`src/rtl/cdb_arbiter.sv`:
```
// cdb_arbiter: shares one registered common data bus between ALU1, ALU2 and
// the load/store buffer. Each source has its own result FIFO. A round-robin
// arbiter drains the FIFO heads onto the CDB, one broadcast per cycle.
// Optional feature macro: CDB_ARBITER_BYPASS_EN. When it is defined and all
// FIFOs are empty, incoming results are arbitrated directly onto the CDB.
module cdb_arbiter #(
    parameter int FIFO_DEPTH = 4,
    parameter int TAG_W      = 4,
    parameter int DATA_W     = 32
) (
    input  logic              clk,
    input  logic              rst,
    input  logic              rdy,
    input  logic              flush,
    input  logic              alu1_valid,
    input  logic [TAG_W-1:0]  alu1_tag,
    input  logic [DATA_W-1:0] alu1_value,
    input  logic              alu2_valid,
    input  logic [TAG_W-1:0]  alu2_tag,
    input  logic [DATA_W-1:0] alu2_value,
    input  logic              ls_valid,
    input  logic [TAG_W-1:0]  ls_tag,
    input  logic [DATA_W-1:0] ls_value,
    output logic              cdb_valid,
    output logic [TAG_W-1:0]  cdb_tag,
    output logic [DATA_W-1:0] cdb_value,
    output logic [1:0]        cdb_src,
    output logic              issue_hold,
    output logic              overflow_err
);

    localparam int NS = 3;
    localparam int PW = $clog2(FIFO_DEPTH);
    localparam int CW = PW + 1;
    localparam int EW = TAG_W + DATA_W;

    // Source-indexed views of the three producers (0=ALU1, 1=ALU2, 2=LSB).
    logic [NS-1:0] in_valid;
    logic [EW-1:0] in_entry [NS];

    assign in_valid    = {ls_valid, alu2_valid, alu1_valid};
    assign in_entry[0] = {alu1_tag, alu1_value};
    assign in_entry[1] = {alu2_tag, alu2_value};
    assign in_entry[2] = {ls_tag, ls_value};

    logic [CW-1:0] count      [NS];
    logic [EW-1:0] head_entry [NS];
    logic [NS-1:0] fifo_empty;
    logic [NS-1:0] fifo_full;

    logic [1:0]        rr_ptr_q, rr_ptr_d;
    logic              cdb_valid_q, cdb_valid_d;
    logic [TAG_W-1:0]  cdb_tag_q, cdb_tag_d;
    logic [DATA_W-1:0] cdb_value_q, cdb_value_d;
    logic [1:0]        cdb_src_q, cdb_src_d;
    logic              overflow_q, overflow_d;

    logic          active;
    logic          bypass_mode;
    logic [NS-1:0] cand;
    logic          grant_any;
    logic [1:0]    grant_idx;
    logic [NS-1:0] grant;
    logic [NS-1:0] bypass_win;
    logic [NS-1:0] wr_req;
    logic [NS-1:0] wr_en;
    logic [NS-1:0] rd_en;
    logic [NS-1:0] drop;
    logic [EW-1:0] win_entry;

    assign active = rdy & ~flush;

`ifdef CDB_ARBITER_BYPASS_EN
    // Direct path only when nothing older is waiting, so ordering per source holds.
    assign bypass_mode = active & (&fifo_empty);
`else
    assign bypass_mode = 1'b0;
`endif

    assign cand = bypass_mode ? in_valid : ~fifo_empty;

    // Round-robin scan starting at rr_ptr; first candidate found wins.
    always_comb begin : arb
        int idx;
        idx       = 0;
        grant_any = 1'b0;
        grant_idx = 2'd0;
        for (int k = 0; k < NS; k++) begin
            idx = (int'(rr_ptr_q) + k) % NS;
            if (!grant_any && cand[idx]) begin
                grant_any = 1'b1;
                grant_idx = 2'(idx);
            end
        end
    end

    assign grant = grant_any ? (NS'(1) << grant_idx) : '0;

    // A full FIFO still accepts a push when its head leaves in the same cycle.
    assign bypass_win = {NS{bypass_mode}} & grant;
    assign wr_req     = {NS{active}} & in_valid & ~bypass_win;
    assign rd_en      = {NS{active & ~bypass_mode}} & grant;
    assign wr_en      = wr_req & (~fifo_full | rd_en);
    assign drop       = wr_req & fifo_full & ~rd_en;

    // Select the winning entry: FIFO head normally, raw input on the bypass path.
    always_comb begin
        win_entry = head_entry[0];
        case (grant_idx)
            2'd1:    win_entry = bypass_mode ? in_entry[1] : head_entry[1];
            2'd2:    win_entry = bypass_mode ? in_entry[2] : head_entry[2];
            default: win_entry = bypass_mode ? in_entry[0] : head_entry[0];
        endcase
    end

    genvar gi;
    generate
        for (gi = 0; gi < NS; gi++) begin : g_fifo
            logic [EW-1:0] mem_q [FIFO_DEPTH];
            logic [PW-1:0] wr_ptr_q, wr_ptr_d;
            logic [PW-1:0] rd_ptr_q, rd_ptr_d;
            logic [CW-1:0] count_q, count_d;

            // Pointer and occupancy update; pointers wrap naturally at FIFO_DEPTH.
            always_comb begin
                wr_ptr_d = wr_ptr_q;
                rd_ptr_d = rd_ptr_q;
                count_d  = count_q;
                if (rdy) begin
                    if (flush) begin
                        wr_ptr_d = '0;
                        rd_ptr_d = '0;
                        count_d  = '0;
                    end else begin
                        if (wr_en[gi]) wr_ptr_d = wr_ptr_q + PW'(1);
                        if (rd_en[gi]) rd_ptr_d = rd_ptr_q + PW'(1);
                        case ({wr_en[gi], rd_en[gi]})
                            2'b10:   count_d = count_q + CW'(1);
                            2'b01:   count_d = count_q - CW'(1);
                            default: count_d = count_q;
                        endcase
                    end
                end
            end

            // FIFO control state register.
            always_ff @(posedge clk) begin
                if (rst) begin
                    wr_ptr_q <= '0;
                    rd_ptr_q <= '0;
                    count_q  <= '0;
                end else begin
                    wr_ptr_q <= wr_ptr_d;
                    rd_ptr_q <= rd_ptr_d;
                    count_q  <= count_d;
                end
            end

            // Storage write; contents need no reset since occupancy gates reads.
            always_ff @(posedge clk) begin
                if (!rst && wr_en[gi]) begin
                    mem_q[wr_ptr_q] <= in_entry[gi];
                end
            end

            assign head_entry[gi] = mem_q[rd_ptr_q];
            assign count[gi]      = count_q;
            assign fifo_empty[gi] = (count_q == '0);
            assign fifo_full[gi]  = (count_q == CW'(FIFO_DEPTH));
        end
    endgenerate

    // Stall dispatch while any FIFO has only one free slot left.
    always_comb begin
        issue_hold = 1'b0;
        for (int s = 0; s < NS; s++) begin
            if (count[s] >= CW'(FIFO_DEPTH - 1)) issue_hold = 1'b1;
        end
    end

    // CDB broadcast, round-robin pointer and sticky overflow next state.
    always_comb begin
        rr_ptr_d    = rr_ptr_q;
        cdb_valid_d = cdb_valid_q;
        cdb_tag_d   = cdb_tag_q;
        cdb_value_d = cdb_value_q;
        cdb_src_d   = cdb_src_q;
        overflow_d  = overflow_q | (|drop);
        if (rdy) begin
            if (flush) begin
                cdb_valid_d = 1'b0;
                rr_ptr_d    = 2'd0;
            end else if (grant_any) begin
                cdb_valid_d = 1'b1;
                cdb_tag_d   = win_entry[EW-1:DATA_W];
                cdb_value_d = win_entry[DATA_W-1:0];
                cdb_src_d   = grant_idx;
                rr_ptr_d    = (grant_idx == 2'd2) ? 2'd0 : grant_idx + 2'd1;
            end else begin
                cdb_valid_d = 1'b0;
            end
        end
    end

    // Registered CDB and arbiter state.
    always_ff @(posedge clk) begin
        if (rst) begin
            rr_ptr_q    <= 2'd0;
            cdb_valid_q <= 1'b0;
            cdb_tag_q   <= '0;
            cdb_value_q <= '0;
            cdb_src_q   <= 2'd0;
            overflow_q  <= 1'b0;
        end else begin
            rr_ptr_q    <= rr_ptr_d;
            cdb_valid_q <= cdb_valid_d;
            cdb_tag_q   <= cdb_tag_d;
            cdb_value_q <= cdb_value_d;
            cdb_src_q   <= cdb_src_d;
            overflow_q  <= overflow_d;
        end
    end

    assign cdb_valid    = cdb_valid_q;
    assign cdb_tag      = cdb_tag_q;
    assign cdb_value    = cdb_value_q;
    assign cdb_src      = cdb_src_q;
    assign overflow_err = overflow_q;

endmodule
```
`config.mk`:
```
export PLATFORM = asap7
export DESIGN_NAME = cdb_arbiter
export DESIGN_NICKNAME = d
export VERILOG_FILES = /design/src/rtl/cdb_arbiter.sv
export SDC_FILE = /design/constraint.sdc
export NUM_CORES = 1
export LEC_CHECK = 0
export BUFFER_PORTS_ARGS = -buffer_cell BUFx2_ASAP7_75t_R
export CAP_MARGIN = 40
export CORE_MARGIN = 0.75
export CORE_UTILIZATION = 66
export CORNER = TC
export CTS_CLUSTER_DIAMETER = 8
export DETAILED_ROUTE_END_ITERATION = 8
export PLACE_DENSITY = 0.84
export REMOVE_ABC_BUFFERS = 1
export SYNTH_ARGS = -nofsm -noshare
export SYNTH_HDL_FRONTEND = slang
export SYNTH_SLANG_ARGS = --single-unit
```
`constraint.sdc`:
```
# times in ps, capacitances in fF
create_clock -name clk -period 570 [get_ports clk]
set_input_delay 114 -clock clk [delete_from_list [all_inputs] [get_ports clk]]
set_output_delay 114 -clock clk [all_outputs]
set_load 1 [all_outputs]
```
---- Word-level counts from Yosys, hierarchy flattened ----
Memories as Yosys holds them, arrays and structs flattened. A register that Yosys moved wholly into a read port is not among the register bits.
Index checks and enable logic that the tools add are counted.
Widths: inputs -> output; s select.
word-level totals
  bits in registers ....................... 63
  bits in writable memories ............... 432
  bits of input ports ..................... 115
  output and inout port bits .............. 41
  logic and storage cells ................. 154
  memories ................................ 3
operators by class
  $add $sub $neg .......................... 15
  divide/modulo/power cells ............... 3
  magnitude comparators ................... 6
  eq/ne operators ......................... 11
  shifts and indexed selects .............. 1
  multiplexer cells ....................... 55
  bitwise logic cells ..................... 12
  reductions and logical operators ........ 33
memory list
  memory           depth  bits a word  rd ports  clocked after Yosys merged registers in  write ports  line  source
  g_fifo[0].mem_q  4      36           1         1                                        1            119   logic [EW-1:0] mem_q [FIFO_DEPTH];
  g_fifo[1].mem_q  4      36           1         1                                        1            119
  g_fifo[2].mem_q  4      36           1         1                                        1            119
operator list
  kind                   count
  $lt 32x4->1 const B    3
  $pmux 36 s2            1
  $mod 32x3->32 const B  2
  $mux 2                 24
  $mod 3x3->32 const B   1
  $mux 1                 20
  $reduce_and 2->1       10
  $pmux 3 s2             3
  $and 3x3->3            5
  $add 2x1->2 const B    7
  $reduce_bool 2->1      7
  $mux 3                 4
  $add 3x1->3 const B    3
  $eq 3x3->1 const B     3
  $ge 3x2->1 const B     3
  $logic_not 3->1        3
  $not 3->3              3
  $reduce_bool 3->1      3
  $sub 3x1->3 const B    3
  $eq 2x1->1 const B     4
  $eq 2x2->1 const B     4
  $bmux 1 s2             3
  $logic_and 1x1->1      5
  $add 2x1->3 const B    1
  9 further kinds        11

---- Longest topological paths before layout ----
  word-level depth ........................ 20
  depth in mapped cells ................... 10

---- Least setup slack after synthesis ----
OpenSTA, ideal clock, no wires.
  kind .................................... in2reg
  from .................................... in flush
  to ...................................... mem g_fifo[2].mem_q[2][31] (netlist bit)
  library setup time ...................... 18.0 ps
  data arrival time ....................... 335.1 ps
  data required time ...................... 552.0 ps
  slack ................................... 216.9 ps
  stages .................................. 8
  buffers on the path ..................... 2
  cells stage by stage .................... INVx1 > AND2x2 > NAND2x1 > OR5x1 > BUFx2 > BUFx2 > NAND2x1 > OA21x2
on the way
  cells in the longest elaborated chain, start to end .. 8
ends and longest elaborated chain
  what                              line  source
  from (decl)                       14    input logic flush,
  $not 1->1 (no line) (*)           -
  $and 1x1->1 (*)                   71    assign active = rdy & ~flush;
  $and 3x3->3                       102   assign rd_en = {NS{active & ~bypass_mode}} & grant;
  $or 3x3->3                        103   assign wr_en = wr_req & (~fifo_full | rd_en);
  $and 3x3->3 (*)                   103
  $logic_and 1x1->1 (*)             161   if (!rst && wr_en[gi]) begin
  $mux 1 (*)                        161
  $mux 1 (not written as such) (*)  162   mem_q[wr_ptr_q] <= in_entry[gi];
  to (decl)                         119
Every way passes the cells marked *; elsewhere a longest branch is shown, timed or not.

---- Final worst setup path ----
  from .................................... reg g_fifo[2].count_q[0]
  to ...................................... mem g_fifo[1].mem_q[3][21] (netlist bit)
on the way
  cells in the longest elaborated chain, start to end .. 20
ends and longest elaborated chain
  what                                        line  source
  from (decl)                                 122   logic [CW-1:0] count_q, count_d;
  from (signal assigned)                      155   count_q <= count_d;
  $logic_not 3->1 (*)                         168   assign fifo_empty[gi] = (count_q == '0);
  $not 3->3 (*)                               80    assign cand = bypass_mode ? in_valid : ~fifo_empty;
  $bmux 1 s2                                  90    if (!grant_any && cand[idx]) begin
  $mux 1 (not written as such) (2 in series)  90
  $mux 1                                      90
  $logic_not 1->1                             90
  $logic_and 1x1->1                           90
  $mux 1                                      90
  [... 3 more ...]                            -
  $shl 1x2->3                                 97    assign grant = grant_any ? (NS'(1) << grant_idx) : '0;
  $mux 3 (*)                                  97
  $and 3x3->3 (*)                             102
  $or 3x3->3 (*)                              103
  $and 3x3->3 (*)                             103
  $logic_and 1x1->1 (*)                       161
  $mux 1 (*)                                  161
  $mux 1 (not written as such) (*)            162
  to (decl)                                   119
Every way passes the cells marked *; elsewhere a longest branch is shown, timed or not. The select of a mux whose other input is x is not followed.

==> summary.md <==
| Metric | Value |
|---|---|
| DR vias/cell | `7.87` |
| Die area | `588 µm²` |
| Core area | `516 µm²` |
| Dominant cell type by area after synthesis | `DFFHQNx1_ASAP7_75t_R` |
| Flop and latch count out of synthesis | `approximately 500` |
| Routed length per instance | `2.31 µm` |
| Storage cell area | `146 µm²` |
| Worst-case clock skew | `12.6 ps` |
| Family of cells with the greatest summed delay on the critical path | `simple AND/OR/NAND/NOR gates` |
| GP Congestion | `0.564` |
| Final non-filler cell area | `about 360 µm²` |
| Commonest cells in the netlist | `DFFHQNx1_ASAP7_75t_R, NAND2x1_ASAP7_75t_R, OA21x2_ASAP7_75t_R` |
| Setup fix buffers added after clock tree synthesis | `0` |
| Vias post-DR | `22.5k` |
| Post-layout nets | `2785` |
| Total global routing track utilization | `0.134` |
| Depth of the worst hold-timing path | `2` |
| Final-layout worst hold slack | `32.7 ps` |
| Synth top area cells | `DFFHQNx1_ASAP7_75t_R, NAND2x1_ASAP7_75t_R, OA21x2_ASAP7_75t_R` |
| Final number of setup-violating endpoints | `0` |
| Unrepaired setup endpoints after global routing | `false` |
| Async set-or-reset flop fraction in the synthesized netlist | `0` |
| Timing-limited maximum frequency | `2190 MHz` |
| Post-DP HPWL | `4.27 mm` |
| Slew Viols, Final | `0` |
| Count of inserted antenna diode cells | `0` |
| Critical path launch point | `g_fifo[2].count_q[0]$_SDFFE_PP0P_` |
| Number of warnings printed during yosys synthesis | `1` |
| Antenna-violating nets left | `0` |
| Number of placement rows | `84` |
| Die outline width | `between 20 and 25 µm` |
| Total standard cell area after synthesis | `341 µm²` |
| PostCTS Resize Cnt | `0` |
| Clock tree from TritonCTS | `done` |
| Starting DRC count in detailed routing | `between 500 and 600` |
| Multi-input logic area | `163 µm²` |
| Layout overhead on the synthesized area | `4.65%` |
| Max Cap Viol | `0` |
| Number of global-route vias before repair | `between 20k and 25k` |
| Period utilisation layout | `0.802` |
| Clock Latency Late Sink | `between 100 and 150 ps` |
| Critical path data required time | `664 ps` |
| Yosys top cell area share | `0.428` |
| Final-layout setup total negative slack | `0 ps` |
| CP max stage cell | `DFFHQNx1_ASAP7_75t_R` |
| Period minus WS final | `457 ps` |
| Final Power | `around 2.6 mW` |
| Post-layout utilization of the core | `0.693` |
| Source of the worst hold timing path | `ls_value[9]` |
| Final-report hold violation count | `0` |
| Synthesized instance count | `2648` |
| # fillers | `2516` |
| Number of buffers created by CTS | `31` |
| Clk root buf | `BUFx8_ASAP7_75t_R` |
| Number of levels the H-tree was split into | `1` |
| CP Data Arrival Time | `551 ps` |
| Hold buffer count at CTS | `0` |
| Worst setup SP type | `flip-flop` |
| Place WS | `71.8 ps` |
| Maximum number of pins on one net before global-route repair | `74` |
| Transition at the pin with the smallest max-transition slack | `235 ps` |
| Drt drc | `0` |
| Layout Cells excl Fill | `2862` |
| Worst R2R Start | `g_fifo[2].count_q[0]$_SDFFE_PP0P_` |
| Global-route wire length before repair | `10.3 mm` |
| Least setup slack across all paths after layout | `113 ps` |
| Mean cell area of the mapped netlist | `0.129 µm²` |
| Placed cells | `between 2k and 3k` |
| Distinct cells, synth | `39` |
| Number of top-level design ports | `between 150 and 200` |
| Clk slew on worst S/H paths | `21 ps` |
| Worst Setup End Kind | `flip-flop` |
| CTS sink count | `501` |
| Power density cells | `roughly 7400 nW/µm²` |
| Run status | `complete, no violations` |
| Library cell with the highest instance count after synthesis | `DFFHQNx1_ASAP7_75t_R` |
| Total global routing overflow | `0` |
| 1st-pass router iterations | `6` |
| Static leakage | `338 nW` |
| Top FF cell, synth | `DFFHQNx1_ASAP7_75t_R` |
| CP max FO | `72` |
| Sequential cell area fraction in the yosys report | `0.428` |
| Ordered cell list for the critical path | `AND3x2 -> OR3x1 -> AO31x2 -> AND5x1 -> BUFx6f -> NOR2x1 -> AO21x2` |
| Number of buffers and inverters on the critical path | `1` |
| Worst-case reg-to-reg path depth | `7` |
| Count of port buffers added during placement | `around 160` |
| Chip Height | `24.2 µm` |
| Worst-case vdd ir drop | `3.06 mV` |
| Type of the worst setup path | `flip-flop to flip-flop` |
| Cell count along the critical path | `7` |
| Standard cell area after detailed placement | `343 µm²` |
| Maximum buffer depth of the clock tree | `3` |
| Wirelength, routed | `6.61 mm` |
| Path category of the worst min-delay check | `primary input to flip-flop` |
| Worst slew margin relative to its limit | `0.265` |
| Share of cells above drive strength 1 | `0.364` |
| Starting density of the core | `0.662` |
| Worst stage delay on the critical path | `84 ps` |
[metal layers]
metal | up-vias | routed length [µm] | track usage
M1 | 8855 | - | -
M3 | 1279 | 3240 | 0.277
M5 | 4 | 209 | 0.0290
M7 | - | 0 | 0
M6 | 0 | 1 | 0
M4 | 161 | 759 | 0.0330
M2 | 12200 | 2400 | 0.312
[kinds of logic (layout without fill, tap and decap cells)]
| kind of cell | Yosys count | in the layout | synth area share |
|---|---|---|---|
| xor gates and xnor gates | 4 | 4 | 0.00188 |
| AOI/OAI and AO/OA | 858 | 858 | 0.267 |
| and+or+nand+nor | 800 | 800 | 0.210 |
| DFF | 501 | 501 | 0.428 |
| buffers and inverters | 485 | 531 | 0.0936 |
[report_power, final]
group,leakage (nW),switching (mW),internal [mW]
logic,208,0.177,0.297
registers,110,0.0952,1.24
clock network,20.0,0.391,0.443
[state kept, by name, indices dropped and copies added, names as in the netlist, named ones only]
register,flops
g_fifo.mem_q,432
cdb_value,32
g_fifo.count_q,9
g_fifo.rd_ptr_q,6
g_fifo.wr_ptr_q,6
cdb_tag,4
cdb_src,2
rr_ptr_q,2
cdb_valid,1
overflow_err,1
[path summary, 6_finish.rpt]
check                                endpoint  slack (ps)
max          g_fifo[1].mem_q[3][21]$_DFFE_PP_         113
min           g_fifo[2].mem_q[0][9]$_DFFE_PP_          33
max reg2reg  g_fifo[1].mem_q[3][21]$_DFFE_PP_         113
min reg2reg                         flip-flop          62
[placed cells by master (no fill, tap or decap), types with 8 or more instances in the layout]
master                Yosys  routed
BUFx3_ASAP7_75t_R        49      14
AND2x2_ASAP7_75t_R       10      10
BUFx16f_ASAP7_75t_R       0      28
AO21x2_ASAP7_75t_R      137     138
BUFx6f_ASAP7_75t_R       13      17
AOI21x1_ASAP7_75t_R       8       8
INVx1_ASAP7_75t_R       283     281
OR4x1_ASAP7_75t_R        39      39
OA211x2_ASAP7_75t_R     258     258
BUFx2_ASAP7_75t_R       120     156
AND5x1_ASAP7_75t_R       10      10
BUFx10_ASAP7_75t_R        0       8
AO21x1_ASAP7_75t_R      130     129
NAND2x1_ASAP7_75t_R     407     407
NOR2x1_ASAP7_75t_R      267     267
AND3x1_ASAP7_75t_R       15      15
DFFHQNx1_ASAP7_75t_R    501     498
OR3x1_ASAP7_75t_R        21      21
OA21x2_ASAP7_75t_R      300     300
AND4x1_ASAP7_75t_R       10      10
[cell type report]
cell class,instances,area share
clock buffer,41,0.0323
inverter,283,0.0347
timing repair buffer,191,0.0448
clock inverter,16,0.00804
sequential,501,0.409
tap,168,0.0137
multi-input combinational,1662,0.457
[worst reg2reg max path, delay by kind of cell, from the launching register on]
kind / cells / stage delay, ps
AND/OR/NAND/NOR: 4 / 251
AO/OA/AOI/OAI: 2 / 80
buffers and inverters: 1 / 35
flip-flops: 1 / 84
Note: power is estimated with default switching activity, not from simulation.
